## src/rtl/alu_seq.sv

```systemverilog
// rtl/alu_seq.sv - sequencer driving a shared 8-bit ALU for single ops, multi-step shifts and shift-add multiply
module alu_seq (
    input  logic       clk,
    input  logic       reset_n,
    input  logic       req_valid,
    output logic       req_ready,
    input  logic [1:0] req_cmd,
    input  logic [3:0] req_op,
    input  logic [7:0] req_a,
    input  logic [7:0] req_b,
    input  logic [2:0] req_cnt,
    output logic [3:0] alu_opcode,
    output logic [7:0] alu_in0,
    output logic [7:0] alu_in1,
    input  logic [7:0] alu_result,
    input  logic       alu_zero,
    output logic       rsp_valid,
    input  logic       rsp_ready,
    output logic [7:0] rsp_data,
    output logic       rsp_zero,
    output logic       busy
);

    localparam logic [1:0] ST_IDLE = 2'd0;
    localparam logic [1:0] ST_EXEC = 2'd1;
    localparam logic [1:0] ST_DONE = 2'd2;

    localparam logic [1:0] CMD_SINGLE = 2'b00;
    localparam logic [1:0] CMD_SHL    = 2'b01;
    localparam logic [1:0] CMD_SHR    = 2'b10;
    localparam logic [1:0] CMD_MUL    = 2'b11;

    localparam logic [3:0] OP_BYPASS = 4'b0000;
    localparam logic [3:0] OP_SHL1   = 4'b0010;
    localparam logic [3:0] OP_SHR1   = 4'b0100;
    localparam logic [3:0] OP_ADD    = 4'b1110;

    logic [1:0] state_q, state_d;
    logic [1:0] cmd_q, cmd_d;
    logic [3:0] op_q, op_d;
    logic       bypass_q, bypass_d;
    logic [7:0] acc_q, acc_d;
    logic [7:0] mcand_q, mcand_d;
    logic [7:0] mplier_q, mplier_d;
    logic [2:0] count_q, count_d;
    logic [7:0] rsp_data_q, rsp_data_d;
    logic       rsp_zero_q, rsp_zero_d;

    assign req_ready = (state_q == ST_IDLE);
    assign rsp_valid = (state_q == ST_DONE);
    assign busy      = (state_q != ST_IDLE);
    assign rsp_data  = rsp_data_q;
    assign rsp_zero  = rsp_zero_q;

    // SINGLE reuses acc/mcand as its a/b operand latches
    always_comb begin
        alu_opcode = OP_BYPASS;
        alu_in0    = 8'h00;
        alu_in1    = 8'h00;
        if (state_q == ST_EXEC) begin
            alu_in0 = acc_q;
            case (cmd_q)
                CMD_SINGLE: begin
                    alu_opcode = op_q;
                    alu_in1    = mcand_q;
                end
                CMD_SHL: alu_opcode = bypass_q ? OP_BYPASS : OP_SHL1;
                CMD_SHR: alu_opcode = bypass_q ? OP_BYPASS : OP_SHR1;
                default: begin
                    if (mplier_q[0]) begin
                        alu_opcode = OP_ADD;
                        alu_in1    = mcand_q;
                    end
                end
            endcase
        end
    end

    always_comb begin
        state_d    = state_q;
        cmd_d      = cmd_q;
        op_d       = op_q;
        bypass_d   = bypass_q;
        acc_d      = acc_q;
        mcand_d    = mcand_q;
        mplier_d   = mplier_q;
        count_d    = count_q;
        rsp_data_d = rsp_data_q;
        rsp_zero_d = rsp_zero_q;
        case (state_q)
            ST_IDLE: begin
                if (req_valid) begin
                    state_d  = ST_EXEC;
                    cmd_d    = req_cmd;
                    op_d     = req_op;
                    bypass_d = (req_cnt == 3'd0);
                    acc_d    = (req_cmd == CMD_MUL) ? 8'h00 : req_a;
                    mcand_d  = (req_cmd == CMD_SINGLE) ? req_b : req_a;
                    mplier_d = req_b;
                    case (req_cmd)
                        CMD_SINGLE: count_d = 3'd0;
                        CMD_MUL:    count_d = 3'd7;
                        default:    count_d = (req_cnt == 3'd0) ? 3'd0 : req_cnt - 3'd1;
                    endcase
                end
            end
            ST_EXEC: begin
                acc_d = alu_result;
                if (cmd_q == CMD_MUL) begin
                    mcand_d  = {mcand_q[6:0], 1'b0};
                    mplier_d = {1'b0, mplier_q[7:1]};
                end
                if (count_q == 3'd0) begin
                    rsp_data_d = alu_result;
                    rsp_zero_d = alu_zero;
                    state_d    = ST_DONE;
                end else begin
                    count_d = count_q - 3'd1;
                end
            end
            ST_DONE: begin
                if (rsp_ready) begin
                    state_d = ST_IDLE;
                end
            end
            default: state_d = ST_IDLE;
        endcase
    end

    always_ff @(posedge clk) begin
        if (!reset_n) begin
            state_q    <= ST_IDLE;
            cmd_q      <= CMD_SINGLE;
            op_q       <= 4'h0;
            bypass_q   <= 1'b0;
            acc_q      <= 8'h00;
            mcand_q    <= 8'h00;
            mplier_q   <= 8'h00;
            count_q    <= 3'd0;
            rsp_data_q <= 8'h00;
            rsp_zero_q <= 1'b0;
        end else begin
            state_q    <= state_d;
            cmd_q      <= cmd_d;
            op_q       <= op_d;
            bypass_q   <= bypass_d;
            acc_q      <= acc_d;
            mcand_q    <= mcand_d;
            mplier_q   <= mplier_d;
            count_q    <= count_d;
            rsp_data_q <= rsp_data_d;
            rsp_zero_q <= rsp_zero_d;
        end
    end

endmodule

```

## config.mk

```make
export PLATFORM = ihp-sg13g2
export DESIGN_NAME = alu_seq
export DESIGN_NICKNAME = d
export VERILOG_FILES = /design/src/rtl/alu_seq.sv
export SDC_FILE = /design/constraint.sdc
export NUM_CORES = 1
export LEC_CHECK = 0
export BUFFER_PORTS_ARGS = -buffer_cell sg13g2_buf_2
export CAP_MARGIN = 10
export CORE_MARGIN = 30
export CORE_UTILIZATION = 24
export CTS_BUF_LIST = sg13g2_buf_8
export DETAILED_ROUTE_END_ITERATION = 6
export SLEW_MARGIN = 20
export SYNTH_ARGS = -nofsm -noshare
export SYNTH_HDL_FRONTEND = slang
export SYNTH_SLANG_ARGS = --single-unit
```

## constraint.sdc

```tcl
create_clock -name clk -period 1.13 [get_ports clk]
set_clock_uncertainty 0.05 [all_clocks]
set_input_delay 0.226 -clock clk [delete_from_list [all_inputs] [get_ports clk]]
set_output_delay 0.226 -clock clk [all_outputs]
set_load 0.05 [all_outputs]
```

==> results of run 1 <==
## how the worst min path moves through the flow
| stage | startpoint | end | slack [ns] | cells past startpoint |
|---|---|---|---|---|
| after floorplan | mcand_q[7] | mcand_q[7] | 0.22 | 2 |
| after global placement | op_q[0] | op_q[0] | 0.24 | 2 |
| after detailed placement | op_q[3] | op_q[3] | 0.25 | 2 |
| after CTS | req_op[3] | op_q[3] | 0.16 | 3 |
| after global routing | req_op[3] | op_q[3] | 0.18 | 3 |
| final | req_op[3] | op_q[3] | 0.18 | 3 |
## synth_stat cells
| master | n | area [µm²] |
|---|---|---|
| dfrbpq_1 | 45 | 2200 |
| nand2_1 | 38 | 276 |
| a21oi_1 | 36 | 327 |
| and2_1 | 28 | 254 |
| o21ai_1 | 28 | 254 |
| nor2_1 | 21 | 152 |
| nand2b_1 | 15 | 136 |
| nand3_1 | 11 | 99.8 |
| mux2_1 | 10 | 181 |
| a21oi_2 | 9 | 131 |
| a221oi_1 | 9 | 131 |
| buf_1 | 8 | 58.1 |
| nor2_2 | 7 | 76.2 |
| buf_2 | 6 | 54.4 |
| inv_1 | 6 | 32.7 |
| buf_4 | 4 | 58.1 |
| buf_8 | 4 | 94.3 |
| a22oi_1 | 3 | 32.5 |
| nor2b_1 | 3 | 27.2 |
| nor3_1 | 3 | 27.2 |
| a21o_1 | 2 | 25.4 |
| buf_16 | 2 | 90.7 |
| nand2_2 | 2 | 21.8 |
| or2_1 | 2 | 18.1 |
| nand3b_1 | 1 | 12.7 |
| nor2b_2 | 1 | 12.7 |
| nor4_1 | 1 | 10.9 |
| tiehi | 1 | 7.26 |
| xnor2_1 | 1 | 14.5 |
## per-layer routing
layer | vias to the layer above | routed length, µm
Metal2 | 1119 | 6600
Metal1 | 1332 | -
Metal5 | - | 0
Metal3 | 61 | 5820
Metal4 | 0 | 339
## cells by family after synthesis
logic type / count (synthesis)
mux: 10
flops: 45
buf+inv: 30
other cells: 1
simple gates: 133
compound gates: 87
xor+xnor: 1
## state kept, by name, indices dropped and copies added, names as in the netlist
| signal | flops |
|---|---|
| cmd_q | 2 |
| bypass_q | 1 |
| mplier_q | 8 |
| rsp_data | 8 |
| mcand_q | 8 |
| op_q | 4 |
| state_q | 2 |
| acc_q | 8 |
| count_q | 3 |
| rsp_zero | 1 |
## power groups by stage
| stage | Combinational, W | Sequential [W] | Clock (W) |
|---|---|---|---|
| final | 0.00106 | 0.00244 | 0.00102 |
| after global routing | 0.00115 | 0.00245 | 0.00111 |
| after CTS | 0.000963 | 0.00243 | 0.00105 |
| after detailed placement | 0.000859 | 0.00245 | 0 |
| after global placement | 0.000848 | 0.00245 | 0 |
| after floorplan | 0.000610 | 0.00247 | 0 |
## area by class of cell
type,count,area (µm²),share of cell area [%]
inverter,6,34.5,0.518
sequential,45,2210,33.2
clock buffer,9,212,3.19
multi-input combinational,231,2280,34.3
tie,45,327,4.91
timing repair buffer,119,1570,23.6
clock inverter,3,16.3,0.245
## tightest hold or removal path: cells and delay by family
kind	cells	cell delay (ns)
and+or+nand+nor	1	0.03
buffers and inverters	1	0.06
AOI/OAI and AO/OA	1	0.05
## stage by stage
stage / area [µm²] / hold slack (ns)
after floorplan: 5150 / 0.216
after global placement: 5780 / 0.237
after detailed placement: 5780 / 0.246
after CTS: 6420 / 0.163
after global routing: 6650 / 0.177
final: 6650 / 0.180
## what timing repair did
action,4_1_cts,5_1_grt
pin swaps,9,12
resized for setup,56,39
setup buffers,6,8
gates cloned,0,0
endpoints found under the setup margin,25,58
==> impl_metrics.env, run 1 <==
export IMPL_slew_headroom_pct=93.5
export IMPL_vias_per_cell=5.48
export IMPL_antenna_found_initial=0
export IMPL_gr_total_overflow=0
export IMPL_rsz0062_at_grt="yes"
export IMPL_tap_cells=0
export IMPL_reg2reg_to="rsp_data[6]"
export IMPL_drive_above_1_share_pct=31.2
export IMPL_cts_buffer_depth=2
export IMPL_synth_xor_area_share_pct=0.301
export IMPL_yosysSeqAreaShare_pct=45.7
export IMPL_grt_pass1_vias=2629
export IMPL_placedCellCount=435
export IMPL_use_metal2_pct=9.73
export IMPL_ir_drop_uv=7270
export IMPL_start_util_pct=24.4
export IMPL_violations="negative setup slack"
export IMPL_start_kind="flip-flop"
export IMPL_fill_cells=1308
export IMPL_fmax_mhz=830
export IMPL_critPathLaunch="cmd_q[0]"
export IMPL_mostFrequentLayoutCells="buf_2, tiehi, buf_8"
export IMPL_synth_comb_area_leader="simple AND/OR/NAND/NOR gates"
export IMPL_antennaDiodeCount=0
export IMPL_p_leak_nw=861
export IMPL_setup_viol=18
export IMPL_synth_compound_area_share_pct=18.7
export IMPL_die_h_um=202
export IMPL_synth_cell_type_count=29
export IMPL_cts_buffers=9
export IMPL_utilization_pct=33.7
export IMPL_tightest_slew_ns=0.164
export IMPL_path_delay_family="simple AND/OR/NAND/NOR gates"
export IMPL_p_per_area_nw_per_um2=679
export IMPL_cp_slowest_cell="dfrbpq_2"
export IMPL_critical_path_class="reg2out"
export IMPL_io_buffer_count=69
export IMPL_drt_iter0_markers=122
export IMPL_grt_max_degree=9
export IMPL_cap_violations=0
export IMPL_reg2regPathDepth=8
export IMPL_synth_area_um2=4820
export IMPL_num_rows=37
export IMPL_totalNegativeSetupSlack_ns=-0.752
export IMPL_globalRoutemetal4Util_pct=0
export IMPL_vias=2512
export IMPL_pwr_share_seq_pct=53.9
export IMPL_crit_cells=5
export IMPL_slew_viol_final=0
export IMPL_layout_commonest_cell="buf_2"
export IMPL_endpoint="alu_in1[1]"
export IMPL_cts_root_buf="buf_8"
export IMPL_worst_ep_arrival_time_ns=0.93
export IMPL_grt_pass1_wl_um=18900
export IMPL_ctsHoldBuffers=0
export IMPL_wl_um=12800
export IMPL_p_clk_share_pct=22.6
export IMPL_hpwl_um=10400
export IMPL_hold_violations=0
export IMPL_setup_slack_ns=-0.0747
export IMPL_pre_cts_ws_ns=-0.000895
export IMPL_fanout_violations=0
export IMPL_syn_to_final_growth_pct=38.0
export IMPL_power_frac_comb_pct=23.6
export IMPL_crit_top_cell="buf_8"
export IMPL_sw_frac_of_total_pct=23.5
export IMPL_nets=495
export IMPL_post_route_min_period_ns=1.20
export IMPL_die_area_um2=40700
export IMPL_cp_required_ns=0.85
export IMPL_metal3_usage_pct=7.11
export IMPL_place_congestion=0.546
export IMPL_power_total_w=0.00452
export IMPL_cts_tree="built"
export IMPL_routedWlPerCell_um=27.8
export IMPL_avgSynthCellArea_um2=15.7
export IMPL_htreeDepth=3
export IMPL_fin_cells=458
export IMPL_path_cells="or2_1 > a21oi_2 > buf_8 > and2_1 > buf_8"
export IMPL_grtUsageTotal_pct=4.15
export IMPL_synthCells=307
export IMPL_io_pins=70
export IMPL_critPathMaxStageDelay_ns=0.19
export IMPL_timing_rr_start="state_q[0]"
export IMPL_yosysWarnings=1
export IMPL_chipWidth_um=202
export IMPL_drcViolationCount=0
export IMPL_firstDrtPassIters=4
export IMPL_path_buf_inv=2
export IMPL_reg2reg_slack_ns=-0.03
export IMPL_coreArea_um2=19700
export IMPL_grt_most_used_layer="Metal2"
export IMPL_yosys_area_share_simple_pct=23.3
export IMPL_clk_pin_slew_ns=0.03
export IMPL_hp_class="in2reg"
export IMPL_critPathMaxFanout=8
export IMPL_status="complete, but fails checks"
export IMPL_crit_path_end_kind="output pin"
export IMPL_cts_sinks=45
export IMPL_fin_crit_sh_pct=107
export IMPL_internal_power_w=0.00346
export IMPL_ant_nets=0
export IMPL_ys_ff_latch=45
export IMPL_insertion_delay_ns=0.18
export IMPL_synthMuxAreaShare_pct=3.76
export IMPL_p_switching_w=0.00106
(Power assumes the default switching activity.)
==> run 2: changes to the inputs <==
CORE_UTILIZATION = 38   (was 24)
HOLD_SLACK_MARGIN = 0.08   (was default)
==> run 2 against run 1 <==
The flow still finishes with violations (negative setup slack). Sequential share of layout area grew 0.86 points. Fmax is 0.38% lower. Final cell count fell by 0.22%. Combinational power is 7% lower. Design area down 2.4%. Hold slack got worse by 0.0053 ns. Critical endpoint is now alu_in1[6].
==> impl_metrics.env, run 2 (same netlist as run 1, synthesis figures left out) <==
export IMPL_cp_required_ns=0.85
export IMPL_ant_nets=0
export IMPL_post_route_min_period_ns=1.21
export IMPL_use_metal2_pct=13.9
export IMPL_cts_tree="built"
export IMPL_placedCellCount=436
export IMPL_grt_pass1_wl_um=17600
export IMPL_insertion_delay_ns=0.17
export IMPL_cts_root_buf="buf_8"
export IMPL_violations="negative setup slack"
export IMPL_hpwl_um=9360
export IMPL_setup_viol=13
export IMPL_fanout_violations=0
export IMPL_critical_path_class="reg2out"
export IMPL_status="complete, but fails checks"
export IMPL_p_leak_nw=404
export IMPL_drt_iter0_markers=77
export IMPL_clk_pin_slew_ns=0.03
export IMPL_fin_cells=457
export IMPL_tightest_slew_ns=0.173
export IMPL_holdCritStartpoint="req_op[2]"
export IMPL_timing_rr_start="count_q[0]"
export IMPL_die_area_um2=29800
export IMPL_cts_buffers=9
export IMPL_wl_um=11600
export IMPL_reg2regPathDepth=6
export IMPL_ir_drop_uv=5850
export IMPL_worst_ep_arrival_time_ns=0.93
export IMPL_cp_slowest_cell="dfrbpq_2"
export IMPL_firstDrtPassIters=4
export IMPL_antenna_found_initial=0
export IMPL_vias_per_cell=5.40
export IMPL_globalRoutemetal4Util_pct=0
export IMPL_path_cells="nand3_1 > a21oi_2 > buf_8 > and2_1 > buf_8"
export IMPL_critPathMaxFanout=5
export IMPL_num_rows=29
export IMPL_fill_cells=740
export IMPL_reg2reg_to="rsp_data[2]"
export IMPL_crit_path_end_kind="output pin"
export IMPL_cts_sinks=45
export IMPL_power_total_w=0.00444
export IMPL_chipWidth_um=173
export IMPL_io_buffer_count=69
export IMPL_drcViolationCount=0
export IMPL_layout_commonest_cell="buf_2"
export IMPL_nets=494
export IMPL_syn_to_final_growth_pct=34.7
export IMPL_hold_violations=0
export IMPL_place_congestion=0.528
export IMPL_reg2reg_slack_ns=0.05
export IMPL_grt_most_used_layer="Metal2"
export IMPL_drive_above_1_share_pct=28.7
export IMPL_htreeDepth=3
export IMPL_grtUsageTotal_pct=5.44
export IMPL_hp_class="in2reg"
export IMPL_cts_buffer_depth=2
export IMPL_grt_pass1_vias=2615
export IMPL_min_path_cells=3
export IMPL_slew_viol_final=0
export IMPL_start_kind="flip-flop"
export IMPL_coreArea_um2=12300
export IMPL_setup_slack_ns=-0.0793
export IMPL_gr_total_overflow=0
export IMPL_fin_crit_sh_pct=107
export IMPL_fmax_mhz=827
export IMPL_routedWlPerCell_um=25.4
export IMPL_tap_cells=0
export IMPL_critPathMaxStageDelay_ns=0.19
export IMPL_slew_headroom_pct=93.1
export IMPL_min_to="op_q[2]"
export IMPL_io_pins=70
export IMPL_rsz0062_at_grt="yes"
export IMPL_crit_top_cell="buf_8"
export IMPL_cap_violations=0
export IMPL_grt_max_degree=9
export IMPL_vias=2467
export IMPL_metal3_usage_pct=8.44
export IMPL_p_per_area_nw_per_um2=684
export IMPL_antennaDiodeCount=0
export IMPL_die_h_um=173
export IMPL_mostFrequentLayoutCells="buf_2, tiehi, dfrbpq_1"
export IMPL_start_util_pct=39.2
==> run 2: changes by cell type in the layout (fill, tap and decap cells not counted), moves of 2 or more <==
cell and change:
and2_1 +3, a21oi_2 -2, dfrbpq_1 -2, dfrbpq_2 +2, a21oi_1 +2, buf_1 +5, and2_2 -3, buf_8 -8
==> run 2: how the worst max path moves through the flow <==
| stage | from | endpoint | slack (ns) | cells after the start |
|---|---|---|---|---|
| 2_1_floorplan | state_q[0] | alu_in0[0] | 0.004 | 5 |
| 4_1_cts | cmd_q[0] | alu_opcode[3] | -0.11 | 5 |
| 3_3_place_gp | state_q[0] | alu_in0[0] | 0.04 | 4 |
| 3_5_place_dp | cmd_q[1] | alu_in1[6] | 0.002 | 5 |
| 6_report | cmd_q[1] | alu_in1[6] | -0.08 | 5 |
| 5_1_grt | cmd_q[1] | alu_in1[6] | -0.16 | 5 |
==> run 2: per-stage QoR <==
stage / util (%) / TNS (ns) / hold slack (ns) / setup WS [ns] / instance area (µm²)
2_1_floorplan: - / 0 / 0.216 / 0.00375 / 5150
3_3_place_gp: 46.9 / 0 / 0.236 / 0.0433 / 5780
3_5_place_dp: 46.9 / 0 / 0.244 / 0.00199 / 5780
4_1_cts: 51.9 / -0.984 / 0.164 / -0.109 / 6390
5_1_grt: 52.8 / -1.98 / 0.168 / -0.156 / 6500
6_report: 52.8 / -0.766 / 0.175 / -0.0793 / 6500
==> run 2: metal layers <==
metal	wire length [µm]	vias to the layer above
Metal2	6220	1099
Metal1	-	1332
Metal5	0	-
Metal3	5180	36
Metal4	199	0
==> run 2: worst max-delay path, delay by kind of cell (launching register included) <==
family          cells  cell delay (ns)
buf+inv             2             0.21
simple gates        2             0.23
compound gates      1             0.13
flops               1             0.19
==> run 2: area by class of cell <==
class	instances	area, µm²	share of cell area [%]
sequential	45	2220	34.1
timing repair buffer	118	1440	22.2
multi-input combinational	231	2250	34.7
clock inverter	3	16.3	0.251
tie	45	327	5.03
inverter	6	32.7	0.503
clock buffer	9	212	3.27
==> run 2: repair_timing <==
item,4_1_cts,5_1_grt
endpoints found under the setup margin,21,51
setup buffers,7,2
pin swaps,10,10
hold buffers,0,0
resized for setup,50,20
==> run 2: report_power, final <==
group	internal [W]	switching [W]
sequential	0.00237	0.0000658
combinational	0.000440	0.000546
clock	0.000593	0.000427
==> run 3: changes to the inputs <==
CELL_PAD_IN_SITES_DETAIL_PLACEMENT = 0   (was default)
CELL_PAD_IN_SITES_GLOBAL_PLACEMENT = 2   (was default)
CORE_UTILIZATION = 36   (was 38)
MAX_ROUTING_LAYER = Metal4   (was default)
PLACE_DENSITY_LB_ADDON = 0.1   (was default)
==> run 3 against run 2 <==
The flow still finishes with violations (negative setup slack). Global-route usage is 1.8 points higher. Sequential share of layout area decreased by 0.70 points. Fmax up 2.4%. Design area grew 1.9%. Combinational power barely moved. Final cell count is 1.8% higher. Die area is 3.6% higher. Routed wire length increased by 2.6%. Via count grew 0.24%. Hold slack worse by 0.0024 ns. Critical path depth stayed put. Largest cell class unchanged. Register-to-register slack better by 0.02 ns.
==> impl_metrics.env, run 3 (same netlist as run 1, synthesis figures left out) <==
export IMPL_fin_cells=465
export IMPL_cts_sinks=45
export IMPL_cts_buffers=9
export IMPL_drive_above_1_share_pct=29.0
export IMPL_hp_class="in2reg"
export IMPL_cts_root_buf="buf_8"
export IMPL_vias_per_cell=5.32
export IMPL_io_pins=70
export IMPL_start_kind="flip-flop"
export IMPL_wl_um=11900
export IMPL_status="complete, but fails checks"
export IMPL_critPathMaxStageDelay_ns=0.19
export IMPL_setup_viol=12
export IMPL_crit_top_cell="buf_8"
export IMPL_worst_ep_arrival_time_ns=0.91
export IMPL_io_buffer_count=69
export IMPL_cts_tree="built"
export IMPL_rsz0062_at_grt="yes"
export IMPL_drcViolationCount=0
export IMPL_antennaDiodeCount=0
export IMPL_fanout_violations=0
export IMPL_layout_commonest_cell="buf_2"
export IMPL_internal_power_w=0.00342
export IMPL_hpwl_um=9680
export IMPL_tightest_slew_ns=0.216
export IMPL_chipWidth_um=176
export IMPL_cp_slowest_cell="dfrbpq_2"
export IMPL_antenna_found_initial=0
export IMPL_cp_required_ns=0.85
export IMPL_firstDrtPassIters=4
export IMPL_utilization_pct=50.7
export IMPL_p_leak_nw=441
export IMPL_drt_iter0_markers=77
export IMPL_sw_frac_of_total_pct=23.4
export IMPL_cts_buffer_depth=2
export IMPL_critPathMaxFanout=8
export IMPL_slew_headroom_pct=91.4
export IMPL_power_total_w=0.00447
export IMPL_syn_to_final_growth_pct=37.3
export IMPL_place_congestion=0.636
export IMPL_die_area_um2=30900
export IMPL_violations="negative setup slack"
export IMPL_worst_hold_slack_ns=0.172
export IMPL_p_per_area_nw_per_um2=675
export IMPL_grt_pass1_vias=2654
export IMPL_num_rows=30
export IMPL_path_cells="nand3_1 > a21oi_2 > buf_8 > and2_1 > buf_8"
export IMPL_grt_pass1_wl_um=17700
export IMPL_die_h_um=176
export IMPL_pwr_share_seq_pct=54.4
export IMPL_routedWlPerCell_um=25.6
export IMPL_cap_violations=0
export IMPL_p_clk_share_pct=22.8
export IMPL_fin_crit_sh_pct=105
export IMPL_ctsHoldBuffers=0
export IMPL_coreArea_um2=13100
export IMPL_post_route_min_period_ns=1.18
export IMPL_tap_cells=0
export IMPL_grtUsageTotal_pct=7.22
export IMPL_ant_nets=0
export IMPL_placedCellCount=441
export IMPL_fill_cells=808
export IMPL_crit_path_end_kind="output pin"
export IMPL_setup_slack_ns=-0.0513
export IMPL_slew_viol_final=0
export IMPL_mostFrequentLayoutCells="buf_2, tiehi, dfrbpq_1"
export IMPL_pre_cts_ws_ns=0.0173
export IMPL_clk_pin_slew_ns=0.03
export IMPL_nets=502
export IMPL_vias=2473
export IMPL_critical_path_class="reg2out"
export IMPL_hold_violations=0
export IMPL_htreeDepth=3
export IMPL_ir_drop_uv=10100
export IMPL_gr_total_overflow=0
export IMPL_fmax_mhz=847
export IMPL_power_frac_comb_pct=22.8
export IMPL_p_switching_w=0.00104
export IMPL_insertion_delay_ns=0.17
export IMPL_start_util_pct=36.9
export IMPL_grt_max_degree=9
==> run 3: changes by cell type in the layout (fill, tap and decap cells not counted), moves of 2 or more <==
| cell | change |
|---|---|
| dfrbpq_1 | +2 |
| dfrbpq_2 | -2 |
| buf_4 | +5 |
| buf_2 | -5 |
| buf_1 | +6 |
| nor2_1 | -2 |
| buf_8 | +2 |
| nor2_2 | +2 |
==> run 3: critical path, delay by kind of cell (launching register included) <==
kind	cells	cell delay [ns]
compound gates	1	0.12
simple gates	2	0.23
flops	1	0.19
buf+inv	2	0.20
==> run 3: power groups by stage <==
stage	Combinational, W	Clock [W]	Sequential (W)
6_report	0.00102	0.00102	0.00243
5_1_grt	0.00111	0.00111	0.00244
4_1_cts	0.000971	0.00105	0.00243
3_5_place_dp	0.000898	0	0.00245
3_3_place_gp	0.000893	0	0.00244
2_1_floorplan	0.000610	0	0.00247
==> run 3: layer usage <==
layer / vias up / track usage, % / routed length (µm)
Metal5: - / - / 0
Metal4: 0 / 0 / 108
Metal3: 25 / 8.30 / 5330
Metal2: 1101 / 13.1 / 6460
Metal1: 1347 / - / -
==> run 3: worst paths after layout <==
| kind | to | cells after the start | slack, ns | start |
|---|---|---|---|---|
| setup / recovery | alu_in1[1] | 5 | -0.05 | cmd_q[0] |
| hold / removal | op_q[2] | 3 | 0.17 | req_op[2] |
| setup reg to reg | acc_q[0] | 7 | 0.07 | state_q[1] |
| hold reg to reg | op_q[0] | 2 | 0.25 | op_q[0] |
==> run 3: repair_timing <==
action / in CTS / in global routing
setup buffers: 6 / 8
setup endpoints to repair: 20 / 44
pin swaps: 4 / 9
cloned: 0 / 0
resized for setup: 50 / 22
hold endpoints to repair: 0 / 0
==> run 3: metrics by stage <==
step                instance area (µm²)  setup TNS, ns
floorplan                          5150              0
detailed placement                 5880              0
global route                       6620          -1.61
global placement                   5880              0
finish                             6620         -0.503
CTS                                6480         -0.649
==> run 3: area by class of cell <==
class	count	area [µm²]	share of cell area (%)
Inverter	6	32.7	0.493
Clock inverter	3	16.3	0.247
Clock buffer	9	212	3.21
Sequential cell	45	2210	33.4
Tie cell	45	327	4.93
Multi-Input combinational cell	231	2260	34.2
Timing Repair Buffer	126	1560	23.5
